Note: the PDK is modified. The flow below ran on IHP SG13G2 with a modified .lib file, in which the cells' delays, pin capacitances and power were randomly rescaled. The results are therefore not those of the original IHP SG13G2. The other PDK files (.lef, .gds, wire RC) are unchanged.

$ cat src/rtl/dma_pkg.sv
// rtl/dma_pkg.sv - shared op codes, descriptor layout, error codes and FSM states for the DMA host interface
package dma_pkg;

    localparam logic [1:0] OP_READ = 2'b00;
    localparam logic [1:0] OP_MOVE = 2'b10;

    localparam int CNT_W   = 6;
    localparam int ADDR_W  = 13;
    localparam int DST_LSB = 0;
    localparam int SRC_LSB = ADDR_W;
    localparam int CNT_LSB = 2 * ADDR_W;
    localparam int DESC_W  = CNT_W + 2 * ADDR_W;

    localparam logic [1:0] ERR_OK      = 2'b00;
    localparam logic [1:0] ERR_TIMEOUT = 2'b01;
    localparam logic [1:0] ERR_ILLEGAL = 2'b10;

    typedef enum logic [2:0] {IDLE, REQ, GRANT, XFER, FIN} state_t;

    function automatic logic [DESC_W-1:0] pack_desc(input logic [CNT_W-1:0] cnt,
                                                    input logic [ADDR_W-1:0] s,
                                                    input logic [ADDR_W-1:0] d);
        return (DESC_W'(cnt) << CNT_LSB) | (DESC_W'(s) << SRC_LSB) | (DESC_W'(d) << DST_LSB);
    endfunction

    function automatic logic op_legal(input logic [1:0] o);
        return (o == OP_READ) || (o == OP_MOVE);
    endfunction

endpackage

$ cat src/rtl/dma_watchdog.sv
// rtl/dma_watchdog.sv - 8-bit wait-state watchdog with clear, enable and expire
module dma_watchdog #(
    parameter int unsigned TIMEOUT_CYC = 255
) (
    input  logic clk,
    input  logic reset,
    input  logic clr,
    input  logic en,
    output logic expire
);

    logic [7:0] cnt;
    logic [7:0] eff;

    // clr marks the first cycle of a state, so that cycle counts from zero
    assign eff    = clr ? 8'd0 : cnt;
    assign expire = en && (eff == 8'(TIMEOUT_CYC - 1));

    always_ff @(posedge clk or negedge reset) begin
        if (!reset) begin
            cnt <= 8'd0;
        end else if (en) begin
            cnt <= eff + 8'd1;
        end else if (clr) begin
            cnt <= 8'd0;
        end
    end

endmodule

$ cat src/rtl/dma_host_if.sv
// rtl/dma_host_if.sv - host-side DMA request/grant handshake FSM with descriptor drive and result capture
module dma_host_if
    import dma_pkg::*;
#(
    parameter int DW          = 32,
    parameter int TIMEOUT_CYC = 255
) (
    input  logic              clk,
    input  logic              reset,
    input  logic              start,
    input  logic [1:0]        op,
    input  logic [CNT_W-1:0]  count,
    input  logic [ADDR_W-1:0] src,
    input  logic [ADDR_W-1:0] dst,
    output logic              busy,
    output logic              done,
    output logic [1:0]        err,
    output logic [DW-1:0]     rdata,
    output logic              dreq,
    input  logic              hreq,
    output logic              hack,
    input  logic              dack,
    output logic [1:0]        cmd,
    output logic              cmd_oe,
    input  logic              dma_int,
    input  logic [DW-1:0]     bus_in,
    output logic [DW-1:0]     bus_out,
    output logic              bus_oe
);

    state_t            state;
    logic [1:0]        op_q;
    logic [DESC_W-1:0] desc_q;
    logic              entry;
    logic              wd_en;
    logic              wd_expire;

    assign wd_en = (state == REQ) || (state == GRANT) || (state == XFER);

    dma_watchdog #(.TIMEOUT_CYC(TIMEOUT_CYC)) u_watchdog (
        .clk    (clk),
        .reset  (reset),
        .clr    (entry),
        .en     (wd_en),
        .expire (wd_expire)
    );

    always_ff @(posedge clk or negedge reset) begin
        if (!reset) begin
            state   <= IDLE;
            op_q    <= OP_READ;
            desc_q  <= '0;
            entry   <= 1'b0;
            busy    <= 1'b0;
            done    <= 1'b0;
            err     <= ERR_OK;
            rdata   <= '0;
            dreq    <= 1'b0;
            hack    <= 1'b0;
            cmd     <= 2'b00;
            cmd_oe  <= 1'b0;
            bus_out <= '0;
            bus_oe  <= 1'b0;
        end else begin
            done  <= 1'b0;
            entry <= 1'b0;
            case (state)
                IDLE: begin
                    if (start) begin
                        op_q   <= op;
                        desc_q <= pack_desc(count, src, dst);
                        busy   <= 1'b1;
                        entry  <= 1'b1;
                        if (!op_legal(op)) begin
                            state <= FIN;
                            done  <= 1'b1;
                            err   <= ERR_ILLEGAL;
                        end else if (count == '0) begin
                            state <= FIN;
                            done  <= 1'b1;
                            err   <= ERR_OK;
                        end else begin
                            state <= REQ;
                            dreq  <= 1'b1;
                        end
                    end
                end
                REQ: begin
                    if (hreq) begin
                        state   <= GRANT;
                        entry   <= 1'b1;
                        hack    <= 1'b1;
                        bus_oe  <= 1'b1;
                        bus_out <= DW'(desc_q);
                    end else if (wd_expire) begin
                        state <= FIN;
                        entry <= 1'b1;
                        done  <= 1'b1;
                        err   <= ERR_TIMEOUT;
                        dreq  <= 1'b0;
                    end
                end
                GRANT: begin
                    // int is deliberately not looked at until XFER
                    if (dack) begin
                        state   <= XFER;
                        entry   <= 1'b1;
                        bus_oe  <= 1'b0;
                        bus_out <= '0;
                        cmd     <= op_q;
                        cmd_oe  <= 1'b1;
                    end else if (wd_expire) begin
                        state   <= FIN;
                        entry   <= 1'b1;
                        done    <= 1'b1;
                        err     <= ERR_TIMEOUT;
                        dreq    <= 1'b0;
                        hack    <= 1'b0;
                        bus_oe  <= 1'b0;
                        bus_out <= '0;
                    end
                end
                XFER: begin
                    if (dma_int || wd_expire) begin
                        state  <= FIN;
                        entry  <= 1'b1;
                        done   <= 1'b1;
                        err    <= dma_int ? ERR_OK : ERR_TIMEOUT;
                        dreq   <= 1'b0;
                        hack   <= 1'b0;
                        cmd    <= 2'b00;
                        cmd_oe <= 1'b0;
                        if (dma_int) begin
                            rdata <= bus_in;
                        end
                    end
                end
                FIN: begin
                    state <= IDLE;
                    entry <= 1'b1;
                    busy  <= 1'b0;
                end
                default: begin
                    state <= IDLE;
                    busy  <= 1'b0;
                end
            endcase
        end
    end

endmodule

$ cat config.mk
export PLATFORM = ihp-sg13g2
export DESIGN_NAME = dma_host_if
export DESIGN_NICKNAME = d
export VERILOG_FILES = /design/src/rtl/dma_pkg.sv /design/src/rtl/dma_watchdog.sv /design/src/rtl/dma_host_if.sv
export SDC_FILE = /design/constraint.sdc
export NUM_CORES = 1
export LEC_CHECK = 0
export ABC_AREA = 1
export BUFFER_PORTS_ARGS = -buffer_cell sg13g2_buf_2
export CAP_MARGIN = 0
export CELL_PAD_IN_SITES_DETAIL_PLACEMENT = 1
export CELL_PAD_IN_SITES_GLOBAL_PLACEMENT = 1
export CORE_UTILIZATION = 30
export DETAILED_ROUTE_END_ITERATION = 16
export GPL_ROUTABILITY_DRIVEN = 0
export LIB_FILES = /design/modified/sg13g2_stdcell_typ_1p20V_25C.lib
export PLACE_DENSITY = 0.66
export SLEW_MARGIN = 20
export SYNTH_ARGS = -nofsm -noshare
export SYNTH_HDL_FRONTEND = slang
export SYNTH_SLANG_ARGS = --single-unit
$ cat constraint.sdc
create_clock -name clk -period 2.1 [get_ports clk]
set_input_delay 0.21 -clock clk [delete_from_list [all_inputs] [get_ports clk]]
set_output_delay 0.21 -clock clk [all_outputs]
set_load 0.1 [all_outputs]
$ cat ihp-sg13g2_excerpts/config.mk
# Some lines of ihp-sg13g2/config.mk
# A value set with ?= is a default, which the design's own settings replace.
export DONT_USE_CELLS += \
sg13g2_lgcp_1 \
sg13g2_sighold \
sg13g2_slgcp_1 \
sg13g2_dfrbp_2
export CORE_MARGIN ?= 17.5
export PLACE_DENSITY ?= 0.65
export MIN_ROUTING_LAYER    ?= Metal2
export MAX_ROUTING_LAYER    ?= Metal5
$ cat ihp-sg13g2_excerpts/tech.lef
# Some lines of ihp-sg13g2/lef/sg13g2_tech.lef
LAYER Metal1
  TYPE ROUTING ;
  DIRECTION HORIZONTAL ;
  PITCH 0.42 ;
  WIDTH 0.16 ;
END Metal1
LAYER Metal2
  TYPE ROUTING ;
  DIRECTION VERTICAL ;
  PITCH 0.48 ;
  WIDTH 0.20 ;
END Metal2
LAYER Metal3
  TYPE ROUTING ;
  DIRECTION HORIZONTAL ;
  PITCH 0.42 ;
  WIDTH 0.20 ;
END Metal3
LAYER Metal4
  TYPE ROUTING ;
  DIRECTION VERTICAL ;
  PITCH 0.48 ;
  WIDTH 0.20 ;
END Metal4
LAYER Metal5
  TYPE ROUTING ;
  DIRECTION HORIZONTAL ;
  PITCH 0.42 ;
  WIDTH 0.20 ;
END Metal5
# Some lines of ihp-sg13g2/lef/sg13g2_stdcell.lef
SITE CoreSite
  CLASS CORE ;
  SIZE 0.48 BY 3.78 ;
END CoreSite
$ cat ihp-sg13g2_excerpts/setRC.tcl
# Some lines of ihp-sg13g2/setRC.tcl
# kohm/um and pF/um, for estimates until the routed wires are extracted.
set_layer_rc -layer Metal2 -resistance 2.53519E-03 -capacitance 1.69121E-04
set_layer_rc -layer Metal3 -resistance 1.54329E-03 -capacitance 1.82832E-04
set_layer_rc -layer Metal4 -resistance 6.31424E-04 -capacitance 1.66454E-04
set_layer_rc -layer Metal5 -resistance 6.84051E-04 -capacitance 8.57431E-05
set_wire_rc -signal -resistance 2.07259E-03 -capacitance 1.73072E-04
set_wire_rc -clock -resistance 2.48603E-03 -capacitance 1.44812E-04
$ cat ihp-sg13g2_excerpts/modified/cells.lib
/* modified .lib (not the original values) */
/* An excerpt, not the whole library; the values are the modified ones that the flow read. Cells:
   for some kinds of gate, the type with the most total area after synthesis (run 1). Some cells of
   the worst setup path after synthesis (run 1) are included. Some of that path's arcs have their
   delay table, with only the index points near the path's slews and loads. The other tables are
   samples, cut to their first index points. Other cells, attributes and tables are omitted. */
/* /design/modified/sg13g2_stdcell_typ_1p20V_25C.lib (modified) */
library (sg13g2_stdcell_typ_1p20V_25C) {
  delay_model : table_lookup;
  capacitive_load_unit (1,pf);
  leakage_power_unit : "1pW";
  time_unit : "1ns";
  voltage_unit : "1V";
  input_threshold_pct_fall : 50;
  input_threshold_pct_rise : 50;
  nom_voltage : 1.2;
  output_threshold_pct_fall : 50;
  output_threshold_pct_rise : 50;
  slew_lower_threshold_pct_fall : 20;
  slew_lower_threshold_pct_rise : 20;
  slew_upper_threshold_pct_fall : 80;
  slew_upper_threshold_pct_rise : 80;
  power_lut_template (POWER_7x7ds1) {
    variable_1 : input_transition_time;
    variable_2 : total_output_net_capacitance;
  }
  lu_table_template (TIMING_DELAY_7x7ds1) {
    variable_1 : input_net_transition;
    variable_2 : total_output_net_capacitance;
  }
  power_lut_template (passive_POWER_7x1ds1) {
    variable_1 : input_transition_time;
  }
  cell (sg13g2_a21oi_1) {
    area : 9.072;
    cell_leakage_power : 149.965;
    pin (Y) {
      direction : "output";
      function : "!((A1*A2)+B1)";
      timing () {
        related_pin : "A1";
        timing_sense : negative_unate;
        timing_type : combinational;
        cell_rise (TIMING_DELAY_7x7ds1) {
          index_1 ("0.0186, 0.0966");
          index_2 ("0.001, 0.0234, 0.039");
          values ( \
            "0.0628597, 0.239462, 0.360106", \
            "0.0973481, 0.282957, 0.404169" \
          );
        }
      }
    }
    pin (A1) {
      direction : "input";
      capacitance : 0.00379754;
    }
    pin (A2) {
      direction : "input";
      capacitance : 0.00384236;
    }
    pin (B1) {
      direction : "input";
      capacitance : 0.00362665;
    }
  }
  cell (sg13g2_buf_8) {
    area : 23.5872;
    cell_leakage_power : 519.518;
    pin (X) {
      direction : "output";
      function : "A";
      timing () {
        related_pin : "A";
        timing_sense : positive_unate;
        timing_type : combinational;
        cell_fall (TIMING_DELAY_7x7ds1) {
          index_1 ("0.0186, 0.0966, 0.174");
          index_2 ("0.001, 0.1872");
          values ( \
            "0.0737577, 0.150443", \
            "0.117232, 0.195333", \
            "0.146176, 0.226809" \
          );
        }
      }
    }
    pin (A) {
      direction : "input";
      capacitance : 0.00788052;
    }
  }
  cell (sg13g2_dfrbpq_1) {
    area : 48.9888;
    cell_leakage_power : 331.835;
    pin (Q) {
      direction : "output";
      function : "IQ";
      timing () {
        related_pin : "CLK";
        timing_sense : non_unate;
        timing_type : rising_edge;
        cell_fall (TIMING_DELAY_7x7ds1) {
          index_1 ("0.0186, 0.0966");
          index_2 ("0.0234, 0.039");
          values ( \
            "0.334589, 0.38997", \
            "0.394965, 0.450565" \
          );
        }
      }
    }
    pin (CLK) {
      direction : "input";
      capacitance : 0.00271429;
      internal_power () {
        rise_power (passive_POWER_7x1ds1) {
          index_1 ("0.0186, 0.0966, 0.174");
          values ( \
            "0.0165702, 0.0159907, 0.0160303" \
          );
        }
      }
    }
    pin (D) {
      direction : "input";
      capacitance : 0.00139123;
    }
    pin (RESET_B) {
      direction : "input";
      capacitance : 0.00498493;
    }
    ff (IQ,IQN) {
      clear : "RESET_B'";
      clocked_on : "CLK";
      next_state : "D";
    }
  }
  cell (sg13g2_inv_1) {
    area : 5.4432;
    cell_leakage_power : 43.4722;
    pin (Y) {
      direction : "output";
      function : "!(A)";
    }
    pin (A) {
      direction : "input";
      capacitance : 0.00341227;
    }
  }
  cell (sg13g2_inv_8) {
    area : 18.144;
    pin (Y) {
      direction : "output";
      function : "!(A)";
      timing () {
        related_pin : "A";
        timing_sense : negative_unate;
        timing_type : combinational;
        cell_rise (TIMING_DELAY_7x7ds1) {
          index_1 ("0.0966, 0.174");
          index_2 ("0.001, 0.1872");
          values ( \
            "0.0543898, 0.229897", \
            "0.066252, 0.2908" \
          );
        }
      }
    }
    pin (A) {
      direction : "input";
      capacitance : 0.0267163;
    }
  }
  cell (sg13g2_mux2_1) {
    area : 18.144;
    cell_leakage_power : 177.364;
    pin (X) {
      direction : "output";
      function : "(!S*A0)+(S*A1)";
      timing () {
        related_pin : "A0";
        timing_sense : positive_unate;
        timing_type : combinational;
        cell_rise (TIMING_DELAY_7x7ds1) {
          index_1 ("0.0186, 0.0966, 0.174");
          index_2 ("0.001, 0.0234");
          values ( \
            "0.0894269, 0.169364", \
            "0.129626, 0.209939", \
            "0.156981, 0.238305" \
          );
        }
      }
      internal_power () {
        related_pin : "S";
        rise_power (POWER_7x7ds1) {
          index_1 ("0.0186, 0.0966");
          index_2 ("0.001, 0.0234");
          values ( \
            "0.0117998, 0.0122946", \
            "0.0116811, 0.0121507" \
          );
        }
      }
    }
    pin (A0) {
      direction : "input";
      capacitance : 0.00375374;
    }
    pin (A1) {
      direction : "input";
      capacitance : 0.00389422;
    }
    pin (S) {
      direction : "input";
      capacitance : 0.00681792;
    }
  }
  cell (sg13g2_nand2_2) {
    area : 10.8864;
    cell_leakage_power : 104.387;
    pin (Y) {
      direction : "output";
      function : "!(A*B)";
      timing () {
        related_pin : "A";
        timing_sense : negative_unate;
        timing_type : combinational;
        cell_fall (TIMING_DELAY_7x7ds1) {
          index_1 ("0.0186, 0.0966, 0.174");
          index_2 ("0.001, 0.0468, 0.078");
          values ( \
            "0.0333108, 0.154184, 0.233982", \
            "0.058397, 0.203862, 0.284629", \
            "0.0725513, 0.247012, 0.332734" \
          );
        }
      }
      timing () {
        related_pin : "B";
        timing_sense : negative_unate;
        timing_type : combinational;
        cell_fall (TIMING_DELAY_7x7ds1) {
          index_1 ("0.0186, 0.0966, 0.174, 0.3294");
          index_2 ("0.001, 0.0468");
          values ( \
            "0.0402478, 0.159822", \
            "0.0688266, 0.204184", \
            "0.0848716, 0.242044", \
            "0.104925, 0.304201" \
          );
        }
      }
      internal_power () {
        related_pin : "B";
        rise_power (POWER_7x7ds1) {
          index_1 ("0.0186, 0.0966, 0.174");
          index_2 ("0.001, 0.0468, 0.078");
          values ( \
            "0.00391435, 0.00425271, 0.00419467", \
            "0.00362871, 0.0039741, 0.00401656", \
            "0.00390104, 0.00389742, 0.00395316" \
          );
        }
      }
    }
    pin (A) {
      direction : "input";
      capacitance : 0.00525612;
    }
    pin (B) {
      direction : "input";
      capacitance : 0.00537034;
    }
  }
  cell (sg13g2_nor2_1) {
    area : 7.2576;
    cell_leakage_power : 86.2404;
    pin (Y) {
      direction : "output";
      function : "!(A+B)";
    }
    pin (A) {
      direction : "input";
      capacitance : 0.00337515;
    }
    pin (B) {
      direction : "input";
      capacitance : 0.00324016;
    }
  }
  cell (sg13g2_nor2_2) {
    area : 10.8864;
    pin (Y) {
      direction : "output";
      function : "!(A+B)";
      timing () {
        related_pin : "B";
        timing_sense : negative_unate;
        timing_type : combinational;
        cell_rise (TIMING_DELAY_7x7ds1) {
          index_1 ("0.0186, 0.0966, 0.174");
          index_2 ("0.001, 0.0234");
          values ( \
            "0.0587051, 0.18771", \
            "0.0974955, 0.251827", \
            "0.117456, 0.305449" \
          );
        }
      }
    }
    pin (A) {
      direction : "input";
      capacitance : 0.00644169;
    }
    pin (B) {
      direction : "input";
      capacitance : 0.0062208;
    }
  }
  cell (sg13g2_o21ai_1) {
    area : 9.072;
    cell_leakage_power : 132.972;
    pin (Y) {
      direction : "output";
      function : "!((A1+A2)*B1)";
      timing () {
        related_pin : "A2";
        timing_sense : negative_unate;
        timing_type : combinational;
        cell_fall (TIMING_DELAY_7x7ds1) {
          index_1 ("0.0186, 0.0966, 0.174");
          index_2 ("0.001, 0.0234");
          values ( \
            "0.0444343, 0.15105", \
            "0.0706991, 0.190677", \
            "0.0850566, 0.223347" \
          );
        }
      }
    }
    pin (A1) {
      direction : "input";
      capacitance : 0.00384357;
    }
    pin (A2) {
      direction : "input";
      capacitance : 0.00380828;
    }
    pin (B1) {
      direction : "input";
      capacitance : 0.00365898;
    }
  }
  cell (sg13g2_or2_2) {
    area : 10.8864;
    cell_leakage_power : 168.119;
    pin (X) {
      direction : "output";
      function : "(A+B)";
      timing () {
        related_pin : "A";
        timing_sense : positive_unate;
        timing_type : combinational;
        cell_rise (TIMING_DELAY_7x7ds1) {
          index_1 ("0.0186, 0.0966");
          index_2 ("0.001, 0.0468, 0.078");
          values ( \
            "0.0685747, 0.142333, 0.187296", \
            "0.111366, 0.185915, 0.230861" \
          );
        }
      }
    }
    pin (A) {
      direction : "input";
      capacitance : 0.00233329;
    }
    pin (B) {
      direction : "input";
      capacitance : 0.00216945;
    }
  }
  cell (sg13g2_xnor2_1) {
    area : 14.5152;
    cell_leakage_power : 179.186;
    pin (Y) {
      direction : "output";
      function : "!(A^B)";
      timing () {
        related_pin : "A";
        timing_sense : non_unate;
        timing_type : combinational;
        cell_rise (TIMING_DELAY_7x7ds1) {
          index_1 ("0.0186, 0.0966");
          index_2 ("0.001, 0.0234, 0.039");
          values ( \
            "0.0641874, 0.21997, 0.326089", \
            "0.0966866, 0.257928, 0.364477" \
          );
        }
      }
    }
    pin (A) {
      direction : "input";
      capacitance : 0.00528448;
    }
    pin (B) {
      direction : "input";
      capacitance : 0.00478301;
    }
  }
}
# results with the modified .lib
* Word level (Yosys, flattened, before mapping)
Cells that the tools add are included.
Storage, ports and cells: bits in registers 120, latch bits 0, bits in writable memories 0, memory bits (read-only) 0, input bits 72, output and inout bits 74, word-level logic and storage cells 114, memories kept 0
Cells by class: $add $sub $neg 1, $mul 0, div/mod/pow operators 0, $lt $le $gt $ge 0, equality and inequality tests 17, shift operators 0, muxes and demuxes 56, bitwise operators 3, reductions and logical operators 22
Operator list (count):
- $mux 32 | 3
- $pmux 32 s2 | 1
- $or 32x13->32 | 1
- $or 32x26->32 | 1
- $mux 1 | 24
- $mux 3 | 7
- $mux 2 | 9
- $mux 8 | 2
- $ne 2x2->1 const B | 8
- $pmux 3 s4 | 1
- $reduce_and 3->1 | 3
- $add 8x1->8 const B | 1
- $eq 8x8->1 const B | 1
- $pmux 1 s4 | 2
- $pmux 2 s4 | 1
- $reduce_and 7->1 | 1
- $eq 3x2->1 const B | 2
- $logic_not 6->1 | 1
- $ne 3x3->1 const B | 2
- $pmux 1 s2 | 3
- $reduce_and 2->1 | 3
- $reduce_and 6->1 | 1
- $pmux 1 s5 | 1
- $reduce_and 5->1 | 1
- 15 further kinds | 19

* Longest topological paths before layout
Gate-level depths: netlist (run 1).
depth in word-level cells 7, mapped depth 12, mapped depth without buffers 11

* Cells and area by module
A second synthesis (run 1) with hierarchy kept.
Unflattened totals: cells, all modules 459, area total of the unflattened synthesis 9097.4 um^2
Modules (own cells, without submodules):
- dma_host_if | times used 1, cells an instance 409, area an instance 8322.6 um^2, sequential area each 5486.7 um^2
- dma_watchdog | times used 1, cells an instance 50, area an instance 774.7 um^2, sequential area each 391.9 um^2

* Worst setup path after synthesis (run 1)
No wires, ideal clock.
kind register to register, from reg state[2], to reg bus_out[10], library setup time 0.201 ns, data arrival time 1.530 ns, data required time 1.899 ns, slack 0.369 ns, stages on the path, launching flop included 12, path buffers 1, period minus slack after synthesis 1.731 ns, cells stage by stage dfrbpq_1 -> inv_8 -> o21ai_1 -> inv_2 -> nand2_2 -> nor2_2 -> o21ai_1 -> inv_2 -> nand2_2 -> buf_8 -> nand2_2 -> nand2_2
Between the ends: word-level cells in the longest chain between the ends 6, elaborated cells between the ends (all ways) 11, those cells by class 5 x eq/ne; 1 x mux; 5 x reduce/logical
Ends and longest elaborated chain:
- start: declaration | line dma_host_if.sv:31 | state_t state;
- start signal: assignment | line dma_host_if.sv:50 | state <= IDLE;
- start signal: assignment | line dma_host_if.sv:75 | state <= FIN;
- start signal: assignment | line dma_host_if.sv:79 | state <= FIN;
- $eq 3x1->1 or $eq 3x2->1 (tied branches) | line dma_host_if.sv:38, dma_host_if.sv:67
- $logic_or 1x1->1 (2 in series) | line dma_host_if.sv:38 | assign wd_en = (state == REQ) || (state == GRANT) || (state == XFER);
- $logic_and 1x1->1 | line dma_watchdog.sv:17 | assign expire = en && (eff == 8'(TIMEOUT_CYC - 1));
- $ne 3x3->1 (no source line)
- $reduce_and 3->1 (no source line)
- end signal: assignment | line dma_host_if.sv:94 | bus_out <= DW'(desc_q);
- end: declaration | line dma_host_if.sv:27 | output logic [DW-1:0] bus_out,
Parallel ways exist; a longest one is shown, timed or not. A chain may end at the register's enable or synchronous reset.

* Final worst setup path (run 1)
from reg state[0], to reg u_watchdog.cnt[4]
Between the ends: word-level cells in the longest chain between the ends 4, elaborated cells between the ends (all ways) 6, those cells by class 3 x eq/ne; 1 x mux; 2 x reduce/logical
Ends and longest elaborated chain:
- $eq 3x1->1 or $eq 3x2->1 (tied branches) | line dma_host_if.sv:38
- $logic_or 1x1->1 | line dma_host_if.sv:38
- $logic_or 1x1->1 * | line dma_host_if.sv:38
- $mux 8 * | line dma_watchdog.sv:22 | end else if (en) begin
- end signal: assignment | line dma_watchdog.sv:23 | cnt <= eff + 8'd1;
- end: declaration | line dma_watchdog.sv:12 | logic [7:0] cnt;
Every way passes the cells marked *; elsewhere a longest branch is shown, timed or not.

* Cells and area after synthesis (run 1), for the excerpt's cell types
Cells by type:
- dfrbpq_1 | count 120, area of all instances 5878.7 um^2
- mux2_1 | count 64, area of all instances 1161.2 um^2
- nand2_2 | count 64, area of all instances 696.7 um^2
- o21ai_1 | count 15, area of all instances 136.1 um^2
- inv_1 | count 24, area of all instances 130.6 um^2
- buf_8 | count 4, area of all instances 94.3 um^2
- xnor2_1 | count 4, area of all instances 58.1 um^2
- nor2_1 | count 6, area of all instances 43.5 um^2
- nor2_2 | count 2, area of all instances 21.8 um^2
- a21oi_1 | count 2, area of all instances 18.1 um^2
- inv_8 | count 1, area of all instances 18.1 um^2
- or2_2 | count 1, area of all instances 10.9 um^2
- types not in the excerpt (14) | count 126, area of all instances 1017.9 um^2
- all cells | count 433, area of all instances 9286.1 um^2

* Worst setup path after synthesis (run 1), arc by arc
No wires, ideal clock.
Launch: kind register to register, clock arrival at the launching flip-flop 0.0000 ns
Arc by arc:
- dfrbpq_1 | pins CLK to Q, edge in and out rise to fall, input slew 0.0000 ns, fanout 2, load capacitance 0.0294 pF, cell delay 0.3415 ns, arrival at the output 0.3415 ns
- inv_8 | pins A to Y, edge in and out fall to rise, input slew 0.1544 ns, fanout 6, load capacitance 0.0185 pF, cell delay 0.0832 ns, arrival at the output 0.4247 ns
- o21ai_1 | pins B1 to Y, edge in and out rise to fall, input slew 0.0699 ns, fanout 4, load capacitance 0.0202 pF, cell delay 0.1535 ns, arrival at the output 0.5781 ns
- inv_2 | pins A to Y, edge in and out fall to rise, input slew 0.1565 ns, fanout 4, load capacitance 0.0150 pF, cell delay 0.1342 ns, arrival at the output 0.7123 ns
- nand2_2 | pins B to Y, edge in and out rise to fall, input slew 0.1098 ns, fanout 2, load capacitance 0.0082 pF, cell delay 0.0934 ns, arrival at the output 0.8056 ns
- nor2_2 | pins B to Y, edge in and out fall to rise, input slew 0.0657 ns, fanout 3, load capacitance 0.0107 pF, cell delay 0.1447 ns, arrival at the output 0.9504 ns
- o21ai_1 | pins A2 to Y, edge in and out rise to fall, input slew 0.1353 ns, fanout 1, load capacitance 0.0066 pF, cell delay 0.1103 ns, arrival at the output 1.0607 ns
- inv_2 | pins A to Y, edge in and out fall to rise, input slew 0.0704 ns, fanout 2, load capacitance 0.0091 pF, cell delay 0.0783 ns, arrival at the output 1.1390 ns
- nand2_2 | pins A to Y, edge in and out rise to fall, input slew 0.0640 ns, fanout 6, load capacitance 0.0313 pF, cell delay 0.1372 ns, arrival at the output 1.2762 ns
- buf_8 | pins A to X, edge in and out fall to fall, input slew 0.1296 ns, fanout 10, load capacitance 0.0517 pF, cell delay 0.1511 ns, arrival at the output 1.4274 ns
- nand2_2 | pins A to Y, edge in and out fall to rise, input slew 0.0449 ns, fanout 1, load capacitance 0.0053 pF, cell delay 0.0405 ns, arrival at the output 1.4678 ns
- nand2_2 | pins A to Y, edge in and out rise to fall, input slew 0.1118 ns, fanout 1, load capacitance 0.0014 pF, cell delay 0.0625 ns, arrival at the output 1.5304 ns
At the end point: data arrival time 1.5304 ns, data required time 1.8992 ns, slack 0.3689 ns

# results with the modified .lib
==> summary.txt, run 1 <==
placed cell count = 615
H-tree depth = 5
post-route DRC violation count = 0
Fill cells = 2023
Vias = 3661
ranking of synthesized cells by area = dfrbpq_1, mux2_1, nand2_2
relative slew slack = 87.7%
detailed-route vias per instance = 5.34
R2R Setup Slk = 0.16 ns
violation count after the first detailed-route iteration = 141
Core Area = 30500 um2
First-pass DRT Iterations = 4
DP HPWL = 15700 um
overall power = 15700 uW
most common library cells after synthesis = dfrbpq_1, nand2_1, mux2_1, nand2_2, inv_1
Synth Flop Type = dfrbpq_1
Seq/Total Area, Yosys = 63.3%
min-delay src = dst[2]
number of global-route vias before repair = 4215
reg2reg start = state[0]$_DFFE_PN0P_
Root Driver = buf_8
worst r2r dst = u_watchdog.cnt[4]$_DFF_PN0_
layout cell share with drive strength beyond 1 = 42.7%
largest net degree at the start of global routing = 17
Worst Hold Class = in2reg
max_cap viols = 0
GRT Residual Overflow = 0
top-count cell post-synth = dfrbpq_1
Final Skew = 0.00910 ns
# IOs = 146
critical path class = reg2reg
R2R depth = 10
peak supply drop = 33500 uV
Critical Path AT = 2.17 ns
Clock Path Buffers = 3
Slew Viols, Final = 0
Worst-path clk slew = 0.03 ns
DIE AREA = 44500 um2
routed wl Metal4 = 139 um
Layout area overhead = 35.6%
CTS Buf Count = 49
top routing layer in use = Metal4
Metal2 Wirelength = 11600 um
diodes inserted = 0
Worst setup EP type = flop
Die Span Y = 211 um
Final Cycle Share = 92.5%
Cell Area, Placed = 10900 um2
Routed WL = 20000 um
first-pass GRT wire length = 30300 um
Hold Path End = desc_q[2]$_DFFE_PN0P_
hold-critical path depth = 2
post-route ant nets = 0
CTS tree = done
CP required = 2.32 ns
status = finished with violations
FMAX = 0.515 GHz
area leader, netlist = dfrbpq_1
Initial Utilization = 30.5%
fin crit period = 1.94 ns
Final Net Count = 752
Warnings, synthesis = 1
Tightest Pin Transition = 0.307 ns
Cells after Synth = 433
Yosys cell types = 26
Port-buffer cells = 145
Finished Cell Area = 12600 um2
final hold violation count = 0
die width = 211 um
antenna violations before repair = 0
Setup Viol. Count Final = 0
startpoint types = flop
#FFs+latches synth = 120
Fin Setup TNS = 0 ns
Wirelength per Cell = 29.2 um
worst-path fanout max = 7
Metal3 WL = 8260 um
Clk Latency, worst-skew pair = 0.43 ns
syn_nets = 505
row count = 46
failing checks = fanout limit
Finished Layout Cells = 686
clock sink count = 120
top cell type's share of synthesized area = 63.3%
max-fanout violation count = 1
Pwr Density = 1250 nW/um2
Syn Area/Cell = 21.4 um2
tap cell count = 0
gr usage total = 6.07%
Leak = 0.882 uW
Synth Cell Area = 9290 um2
post-route core utilization = 41.3%
## kinds of logic after synthesis
kind of cell	Yosys count	synth area share (%)
compound gates	18	1.80
flops	120	63.3
simple gates	181	17.5
mux	64	12.5
buf+inv	46	4.28
xor+xnor	4	0.625
## per-stage QoR
| step | worst slack, ns | hold slack, ns |
|---|---|---|
| after floorplan | 0.369 | 0.348 |
| after global placement | 0.170 | 0.424 |
| after detailed placement | 0.0950 | 0.426 |
| after CTS | 0.0578 | 0.00831 |
| after global routing | -0.0250 | 0.000820 |
| final | 0.158 | 0.0331 |
## area by class of cell
type	count	area, um2	share of cell area, %
Sequential cell	120	5880	46.7
Timing Repair Buffer	211	1930	15.3
Multi-Input combinational cell	267	3010	23.9
Clock buffer	57	1580	12.5
Inverter	31	196	1.56
## report_power, final
part | internal [uW] | total [uW] | switching (uW)
registers | 6510 | 6840 | 336
clock network | 3910 | 4750 | 840
logic | 1520 | 4100 | 2570
## sequential cells by signal (all words and copies together), names as in the netlist
register	flops
op_q	2
u_watchdog.cnt	8
busy	1
cmd	2
entry	1
rdata	32
bus_out	32
err	2
desc_q	32
cmd_oe	1
dreq	1
state	3
bus_oe	1
done	1
hack	1
## worst max-delay path, stage by stage (launching register included)
cell,delay [ns]
dfrbpq_1,0.40
o21ai_1,0.18
buf_1,0.18
nor2_2,0.23
nand4_1,0.18
buf_2,0.14
buf_1,0.09
buf_1,0.08
buf_1,0.08
buf_1,0.09
xnor2_1,0.10
## worst max-delay path by stage
| stage | start | depth (start not counted) | to |
|---|---|---|---|
| CTS | state[2]$_DFFE_PN0P_ | 8 | u_watchdog.cnt[6]$_DFF_PN0_ |
| global placement | state[2]$_DFFE_PN0P_ | 12 | bus_out[0]$_DFFE_PN0P_ |
| floorplan | state[2]$_DFFE_PN0P_ | 11 | bus_out[10]$_DFFE_PN0P_ |
| detailed placement | state[2]$_DFFE_PN0P_ | 12 | bus_out[0]$_DFFE_PN0P_ |
| finish | state[0]$_DFFE_PN0P_ | 10 | u_watchdog.cnt[4]$_DFF_PN0_ |
| global route | state[0]$_DFFE_PN0P_ | 10 | u_watchdog.cnt[4]$_DFF_PN0_ |
## repair_timing
action	in CTS	in global routing
setup endpoints to repair	0	39
setup buffers	0	9
hold endpoints to repair	1	4
gates resized for setup	0	4
hold buffers	1	4
## placed cells by master (no fill, tap or decap)
cell           instances
mux2_1                64
nand2_2               64
xnor2_1                4
nor2b_1                1
inv_2                  5
nor2b_2                1
dlygate4sd3_1          5
buf_16                16
nand2_1               80
buf_4                  4
dfrbpq_2               1
buf_1                 46
inv_1                 24
o21ai_1               15
nor2_2                 2
a21o_1                 1
nor2_1                 6
a21oi_1                2
nand3b_1               1
buf_8                 36
dfrbpq_1             119
buf_2                161
inv_4                  1
nand3_1               15
inv_8                  1
or2_2                  1
nand2b_1               5
nand4_1                5
## metal layers
metal | GRT usage [%] | vias up
Metal4 | 0 | 0
Metal5 | 0 | -
Metal1 | - | 2011
Metal2 | 15.6 | 1640
Metal3 | 9.39 | 10
Power figures use the tool's default switching activity.
==> inputs of run 2 (changes only) <==
--- a/config.mk
+++ b/config.mk
@@ -17,2 +17,3 @@
 export PLACE_DENSITY = 0.66
+export RECOVER_POWER = 50
 export SLEW_MARGIN = 20
--- a/constraint.sdc
+++ b/constraint.sdc
@@ -3,2 +3,2 @@
 set_output_delay 0.21 -clock clk [all_outputs]
-set_load 0.1 [all_outputs]
+set_load 0.05 [all_outputs]
# results with the modified .lib
==> run 2 against run 1 <==
- the run still ends with fanout limit unresolved
- worst hold slack about the same
- clock skew about the same
- critical path depth unchanged
- wire length about the same
- maximum frequency about the same
- sequential share of layout area up 0.26 points
- count of clock-buffer cells in the layout unchanged
- global-route usage unchanged
- largest cell class unchanged
==> summary.txt, run 2 (synthesis gave the netlist of run 1 again) <==
gr usage total = 6.07% (unchanged)
GRT Residual Overflow = 0 (unchanged)
Cell Area, Placed = 10900 um2 (unchanged)
Tightest Pin Transition = 0.307 ns (+0.0000172 ns)
DIE AREA = 44500 um2 (unchanged)
largest net degree at the start of global routing = 17 (unchanged)
FMAX = 0.515 GHz (about the same)
CTS tree = done
Final Cycle Share = 92.5% (about the same)
tap cell count = 0 (unchanged)
Final Net Count = 752 (unchanged)
H-tree depth = 5 (unchanged)
startpoint types = flop
largest registers = bus_out x32, desc_q x32, rdata x32
Metal3 WL = 8290 um (+0.28%)
max-fanout violation count = 1 (unchanged)
register area = 5880 um2 (unchanged)
Vias = 3678 (+0.46%)
Fill cells = 2031 (+0.40%)
first-pass GRT wire length = 30300 um (unchanged)
Slew Viols, Final = 0 (unchanged)
fin crit period = 1.94 ns (+0.000885 ns)
Die Span Y = 211 um (unchanged)
CP required = 2.32 ns (about the same)
Final Worst Setup Slack = 0.157 ns (-0.000885 ns)
final hold violation count = 0 (unchanged)
worst-path fanout max = 7 (unchanged)
Port-buffer cells = 145 (unchanged)
Pwr Density = 1180 nW/um2 (-5.7%)
Final Skew = 0.00910 ns (-0.000000200 ns)
Critical Path AT = 2.17 ns (about the same)
violation count after the first detailed-route iteration = 137 (-2.8%)
Routed WL = 20000 um (about the same)
Setup Viol. Count Final = 0 (unchanged)
worst slack at placement = 0.0950 ns (unchanged)
CTS Buf Count = 49 (unchanged)
detailed-route vias per instance = 5.36 (+0.46%)
Metal2 Wirelength = 11600 um (-0.20%)
row count = 46 (unchanged)
post-route core utilization = 41.1% (-0.23 points)
peak supply drop = 33500 uV (-0.13%)
die width = 211 um (unchanged)
Clk Latency, worst-skew pair = 0.43 ns (about the same)
max_cap viols = 0 (unchanged)
Worst-path clk slew = 0.03 ns (about the same)
Root Driver = buf_8
most frequent cells in the layout = buf_2, dfrbpq_1, buf_1, nand2_1
diodes inserted = 0 (unchanged)
Core Area = 30500 um2 (unchanged)
Finished Layout Cells = 686 (unchanged)
hold-critical path depth = 2 (unchanged)
clock sink count = 120 (unchanged)
placed cell count = 615 (unchanged)
post-route ant nets = 0 (unchanged)
Wirelength per Cell = 29.2 um (about the same)
number of global-route vias before repair = 4215 (unchanged)
Leak = 0.883 uW (+0.16%)
Initial Utilization = 30.5% (unchanged)
post-route DRC violation count = 0 (unchanged)
critical path class = reg2reg
failing checks = fanout limit
status = finished with violations
Worst Hold Class = in2reg
First-pass DRT Iterations = 4 (unchanged)
R2R depth = 10 (unchanged)
Worst setup EP type = flop
routed wl Metal4 = 128 um (-7.9%)
Layout area overhead = 34.9%
most common cell after layout, fill and taps aside = buf_2
layout cell share with drive strength beyond 1 = 37.0% (-5.7 points)
DP HPWL = 15700 um (unchanged)
antenna violations before repair = 0 (unchanged)
area occupied by multi-input gates = 3010 um2 (unchanged)
Finished Cell Area = 12500 um2 (-0.56%)
relative slew slack = 87.7% (about the same)
# IOs = 146 (unchanged)
Clock Path Buffers = 3 (unchanged)
WHS = 0.0331 ns (+0.0000496 ns)
[run 2: cell types whose count changed in the layout (fill, tap and decap cells not counted)]
cell and delta:
buf_1 +39, buf_2 -39
[run 2: path summary, 6_finish.rpt]
| kind | startpoint | end | slack [ns] |
|---|---|---|---|
| max in group asynchronous | reset | rdata[18]$_DFFE_PN0P_ | 0.96 |
| worst min register to register | bus_out[16]$_DFFE_PN0P_ | bus_out[16]$_DFFE_PN0P_ | 0.44 |
| worst max-delay path | state[0]$_DFFE_PN0P_ | u_watchdog.cnt[4]$_DFF_PN0_ | 0.16 |
| worst max register to register | state[0]$_DFFE_PN0P_ | u_watchdog.cnt[4]$_DFF_PN0_ | 0.16 |
| min in group asynchronous | reset | dreq$_DFFE_PN0P_ | 0.48 |
| worst min-delay path | bus_in[4] | rdata[4]$_DFFE_PN0P_ | 0.03 |
[run 2: area by class of cell]
class                           instances  area share [%]
Clock buffer                           57            12.6
Inverter                               31            1.56
Multi-Input combinational cell        267            24.0
Sequential cell                       120            47.0
Timing Repair Buffer                  211            14.9
[run 2: per-stage QoR]
stage / setup TNS (ns) / total power, uW
after global placement: 0 / 10000
final: 0 / 14700
after CTS: 0 / 14900
after global routing: -0.0250 / 15200
after detailed placement: 0 / 10100
after floorplan: 0 / 9020
[run 2: per-layer routing]
layer,part of all wire [%],global-route usage (%)
Metal2,58,15.6
Metal3,41,9.39
Metal4,0.64,0
Metal5,0,0
[run 2: timing repair]
| item | in CTS | in global routing |
|---|---|---|
| setup buffers | 0 | 9 |
| hold buffers | 1 | 4 |
| endpoints found under the hold margin | 1 | 4 |
| gates resized for setup | 0 | 4 |
| setup endpoints to repair | 0 | 39 |
[run 2: power by group]
group	internal, uW	total [uW]	switching, uW
registers	6510	6840	334
logic	1430	3130	1700
clock network	3910	4750	839
total	11800	14700	2880
[run 2: worst max-delay path: stages, from the launching register on]
cell and delay (ns):
dfrbpq_1 0.40, o21ai_1 0.18, buf_1 0.18, nor2_2 0.23, nand4_1 0.18, buf_2 0.14, buf_1 0.09, buf_1 0.08
buf_1 0.08, buf_1 0.09, xnor2_1 0.10
==> inputs of run 3 (changes only) <==
Settings changed: ABC_AREA 1 to 0.
# results with the modified .lib
==> run 3 against run 2 <==
- the run still ends with fanout limit unresolved
- flip-flop and latch count is the same
- largest power group unchanged
- sequential power grew 3.8%
- first-iteration DRC count fell by 7.3%
- worst hold slack better by 0.0014 ns
- maximum frequency fell by 1.6%
- non-clock buffer count is 48 higher
- global-route usage grew 0.28 points
- highest routed layer unchanged
- clock power barely moved
- sequential share of layout area decreased by 1.2 points
- wire length grew 3.7%
- critical endpoint is now err[0]$_DFFE_PN0P_
==> summary.txt, run 3 <==
R2R Setup Slk = 0.13 ns (-0.03 ns)
Cells after Synth = 379 (-12%)
Worst Hold Class = in2reg
reg2reg start = u_watchdog.cnt[2]$_DFF_PN0_
Core Area = 29300 um2 (-3.8%)
most common library cells after synthesis = dfrbpq_1, mux2_1, a21o_1, and2_1, nor2_1
Synth Flop Type = dfrbpq_1
Warnings, synthesis = 1 (unchanged)
largest net degree at the start of global routing = 17 (unchanged)
syn_nets = 451 (-11%)
Syn Area/Cell = 23.7 um2 (+10%)
most common cell after layout, fill and taps aside = buf_2
Die Span Y = 208 um (-1.5%)
layout cell share with drive strength beyond 1 = 28.1% (-8.9 points)
gr usage total = 6.35% (+0.28 points)
post-route ant nets = 0 (unchanged)
H-tree depth = 5 (unchanged)
FMAX = 0.507 GHz (-1.6%)
hold-critical path depth = 2 (unchanged)
top-count cell post-synth = dfrbpq_1
die width = 208 um (-1.5%)
#FFs+latches synth = 120 (unchanged)
max_cap viols = 0 (unchanged)
Final Worst Setup Slack = 0.126 ns (-0.0315 ns)
diodes inserted = 0 (unchanged)
max-fanout violation count = 1 (unchanged)
peak supply drop = 9520 uV (-72%)
worst r2r dst = err[0]$_DFFE_PN0P_
routed wl Metal4 = 203 um (+59%)
CP required = 2.34 ns (+0.02 ns)
critical path class = reg2reg
Clk Latency, worst-skew pair = 0.43 ns (about the same)
Finished Cell Area = 12900 um2 (+2.7%)
ranking of synthesized cells by area = dfrbpq_1, mux2_1, a21o_1
failing checks = fanout limit
post-route DRC violation count = 0 (unchanged)
top routing layer in use = Metal4
Clock Path Buffers = 3 (unchanged)
worst-path fanout max = 5 (-2)
Worst setup EP type = flop
Leak = 0.830 uW (-6.1%)
CTS Buf Count = 49 (unchanged)
clock sink count = 120 (unchanged)
Slew Viols, Final = 0 (unchanged)
violation count after the first detailed-route iteration = 127 (-7.3%)
Cell Area, Placed = 10700 um2 (-1.2%)
Metal2 Wirelength = 11400 um (-1.7%)
Synth Cell Area = 8960 um2 (-3.5%)
Tightest Pin Transition = 0.369 ns (+0.0613 ns)
Final Net Count = 742 (-1.3%)
Hold Path End = rdata[29]$_DFFE_PN0P_
post-route core utilization = 43.9% (+2.7 points)
Seq/Total Area, Yosys = 65.6% (+2.3 points)
startpoint types = flop
final hold violation count = 0 (unchanged)
Pwr Density = 1200 nW/um2 (+1.8%)
Setup Viol. Count Final = 0 (unchanged)
fin crit period = 1.97 ns (+0.0315 ns)
most frequent cells in the layout = buf_2, dfrbpq_1, buf_1, mux2_1, buf_8
top cell type's share of synthesized area = 65.6% (+2.3 points)
Worst-path clk slew = 0.03 ns (about the same)
DP HPWL = 15400 um (-1.9%)
Vias = 3774 (+2.6%)
R2R depth = 7 (-3)
worst slack at placement = -0.103 ns (-0.199 ns)
status = finished with violations
first-pass GRT wire length = 30600 um (+0.95%)
largest registers = bus_out x32, desc_q x32, rdata x32
Critical Path AT = 2.22 ns (+0.05 ns)
detailed-route vias per instance = 5.58 (+4.1%)
Final Cycle Share = 94.0% (+1.5 points)
Initial Utilization = 30.6% (+0.10 points)
Root Driver = buf_8
Final Skew = 0.0139 ns (+0.00481 ns)
Yosys cell types = 27 (+3.8%)
# IOs = 146 (unchanged)
min-delay src = bus_in[29]
area leader, netlist = dfrbpq_1
antenna violations before repair = 0 (unchanged)
row count = 45 (-2.2%)
CTS tree = done
Metal3 WL = 9150 um (+10%)
Layout area overhead = 43.4%
tap cell count = 0 (unchanged)
GRT Residual Overflow = 0 (unchanged)
Wirelength per Cell = 30.7 um (+5.3%)
DIE AREA = 43200 um2 (-2.9%)
Routed WL = 20700 um (+3.7%)
Port-buffer cells = 145 (unchanged)
relative slew slack = 85.3% (-2.4 points)
number of global-route vias before repair = 4188 (-0.64%)
First-pass DRT Iterations = 4 (unchanged)
Fin Setup TNS = 0 ns (unchanged)
[run 3: changes by cell type in the layout (fill, tap and decap cells not counted), moves of 13 or more]
cell           before  now
and2_1              0   34
nand2_1            80   13
a21o_1              1   36
buf_1              85  104
nand2_2            64    0
dlygate4sd3_1       5   32
inv_1              24   11
[run 3: power breakdown]
part           internal (uW)  switching [uW]
registers               6730             369
logic                   1690            1840
clock network           3910             854
[run 3: metal layers]
metal / vias up / track usage (%)
Metal5: - / 0
Metal4: 0 / 0
Metal3: 31 / 10.3
Metal1: 1998 / -
Metal2: 1745 / 15.6
[run 3: cells by family (layout without fill, tap and decap cells)]
group / count (synthesis) / in the layout / share of synthesized area, %
buffers and inverters: 30 / 327 / 2.63
AO/OA/AOI/OAI: 64 / 64 / 8.22
multiplexers: 66 / 66 / 13.4
flip-flops: 120 / 120 / 65.6
XOR/XNOR: 8 / 8 / 1.30
AND/OR/NAND/NOR: 91 / 91 / 8.93
[run 3: cell type report]
class | count | area [um2]
timing repair buffer | 259 | 2460
fill | 1884 | 16500
inverter | 11 | 59.9
clock buffer | 57 | 1580
multi-input combinational | 229 | 2880
sequential | 120 | 5880
[run 3: how the worst max path moves through the flow]
stage	slack [ns]	startpoint	endpoint	cells past startpoint
finish	0.13	u_watchdog.cnt[2]$_DFF_PN0_	err[0]$_DFFE_PN0P_	7
CTS	0.003	state[1]$_DFFE_PN0P_	rdata[21]$_DFFE_PN0P_	6
detailed placement	-0.10	state[1]$_DFFE_PN0P_	bus_out[31]$_DFFE_PN0P_	8
floorplan	-0.09	u_watchdog.cnt[2]$_DFF_PN0_	err[0]$_DFFE_PN0P_	5
global route	-0.003	u_watchdog.cnt[3]$_DFF_PN0_	dreq$_DFFE_PN0P_	7
global placement	0.09	state[1]$_DFFE_PN0P_	rdata[27]$_DFFE_PN0P_	6
[run 3: worst max-delay path: stages, from the launching register on]
cell	delay [ns]
dfrbpq_1	0.32
nand4_1	0.19
nor4_2	0.27
buf_2	0.21
buf_1	0.11
a21oi_2	0.08
nor3_2	0.34
mux2_1	0.27
[run 3: timing repair]
| action | CTS | global route |
|---|---|---|
| endpoints found under the setup margin | 10 | 60 |
| hold endpoints to repair | 2 | 31 |
| hold buffers | 2 | 30 |
| cloned | 0 | 0 |
| pin swaps | 0 | 3 |
| setup buffers | 0 | 9 |
| gates resized for setup | 3 | 5 |
[run 3: stage by stage]
stage | hold WS (ns) | power, uW | std cells
2_1_floorplan | 0.363 | 9430 | 379
6_report | 0.0345 | 15400 | 676
3_5_place_dp | 0.453 | 10700 | 578
4_1_cts | 0.0000761 | 15500 | 637
3_3_place_gp | 0.446 | 10600 | 577
5_1_grt | 0.00165 | 15800 | 676
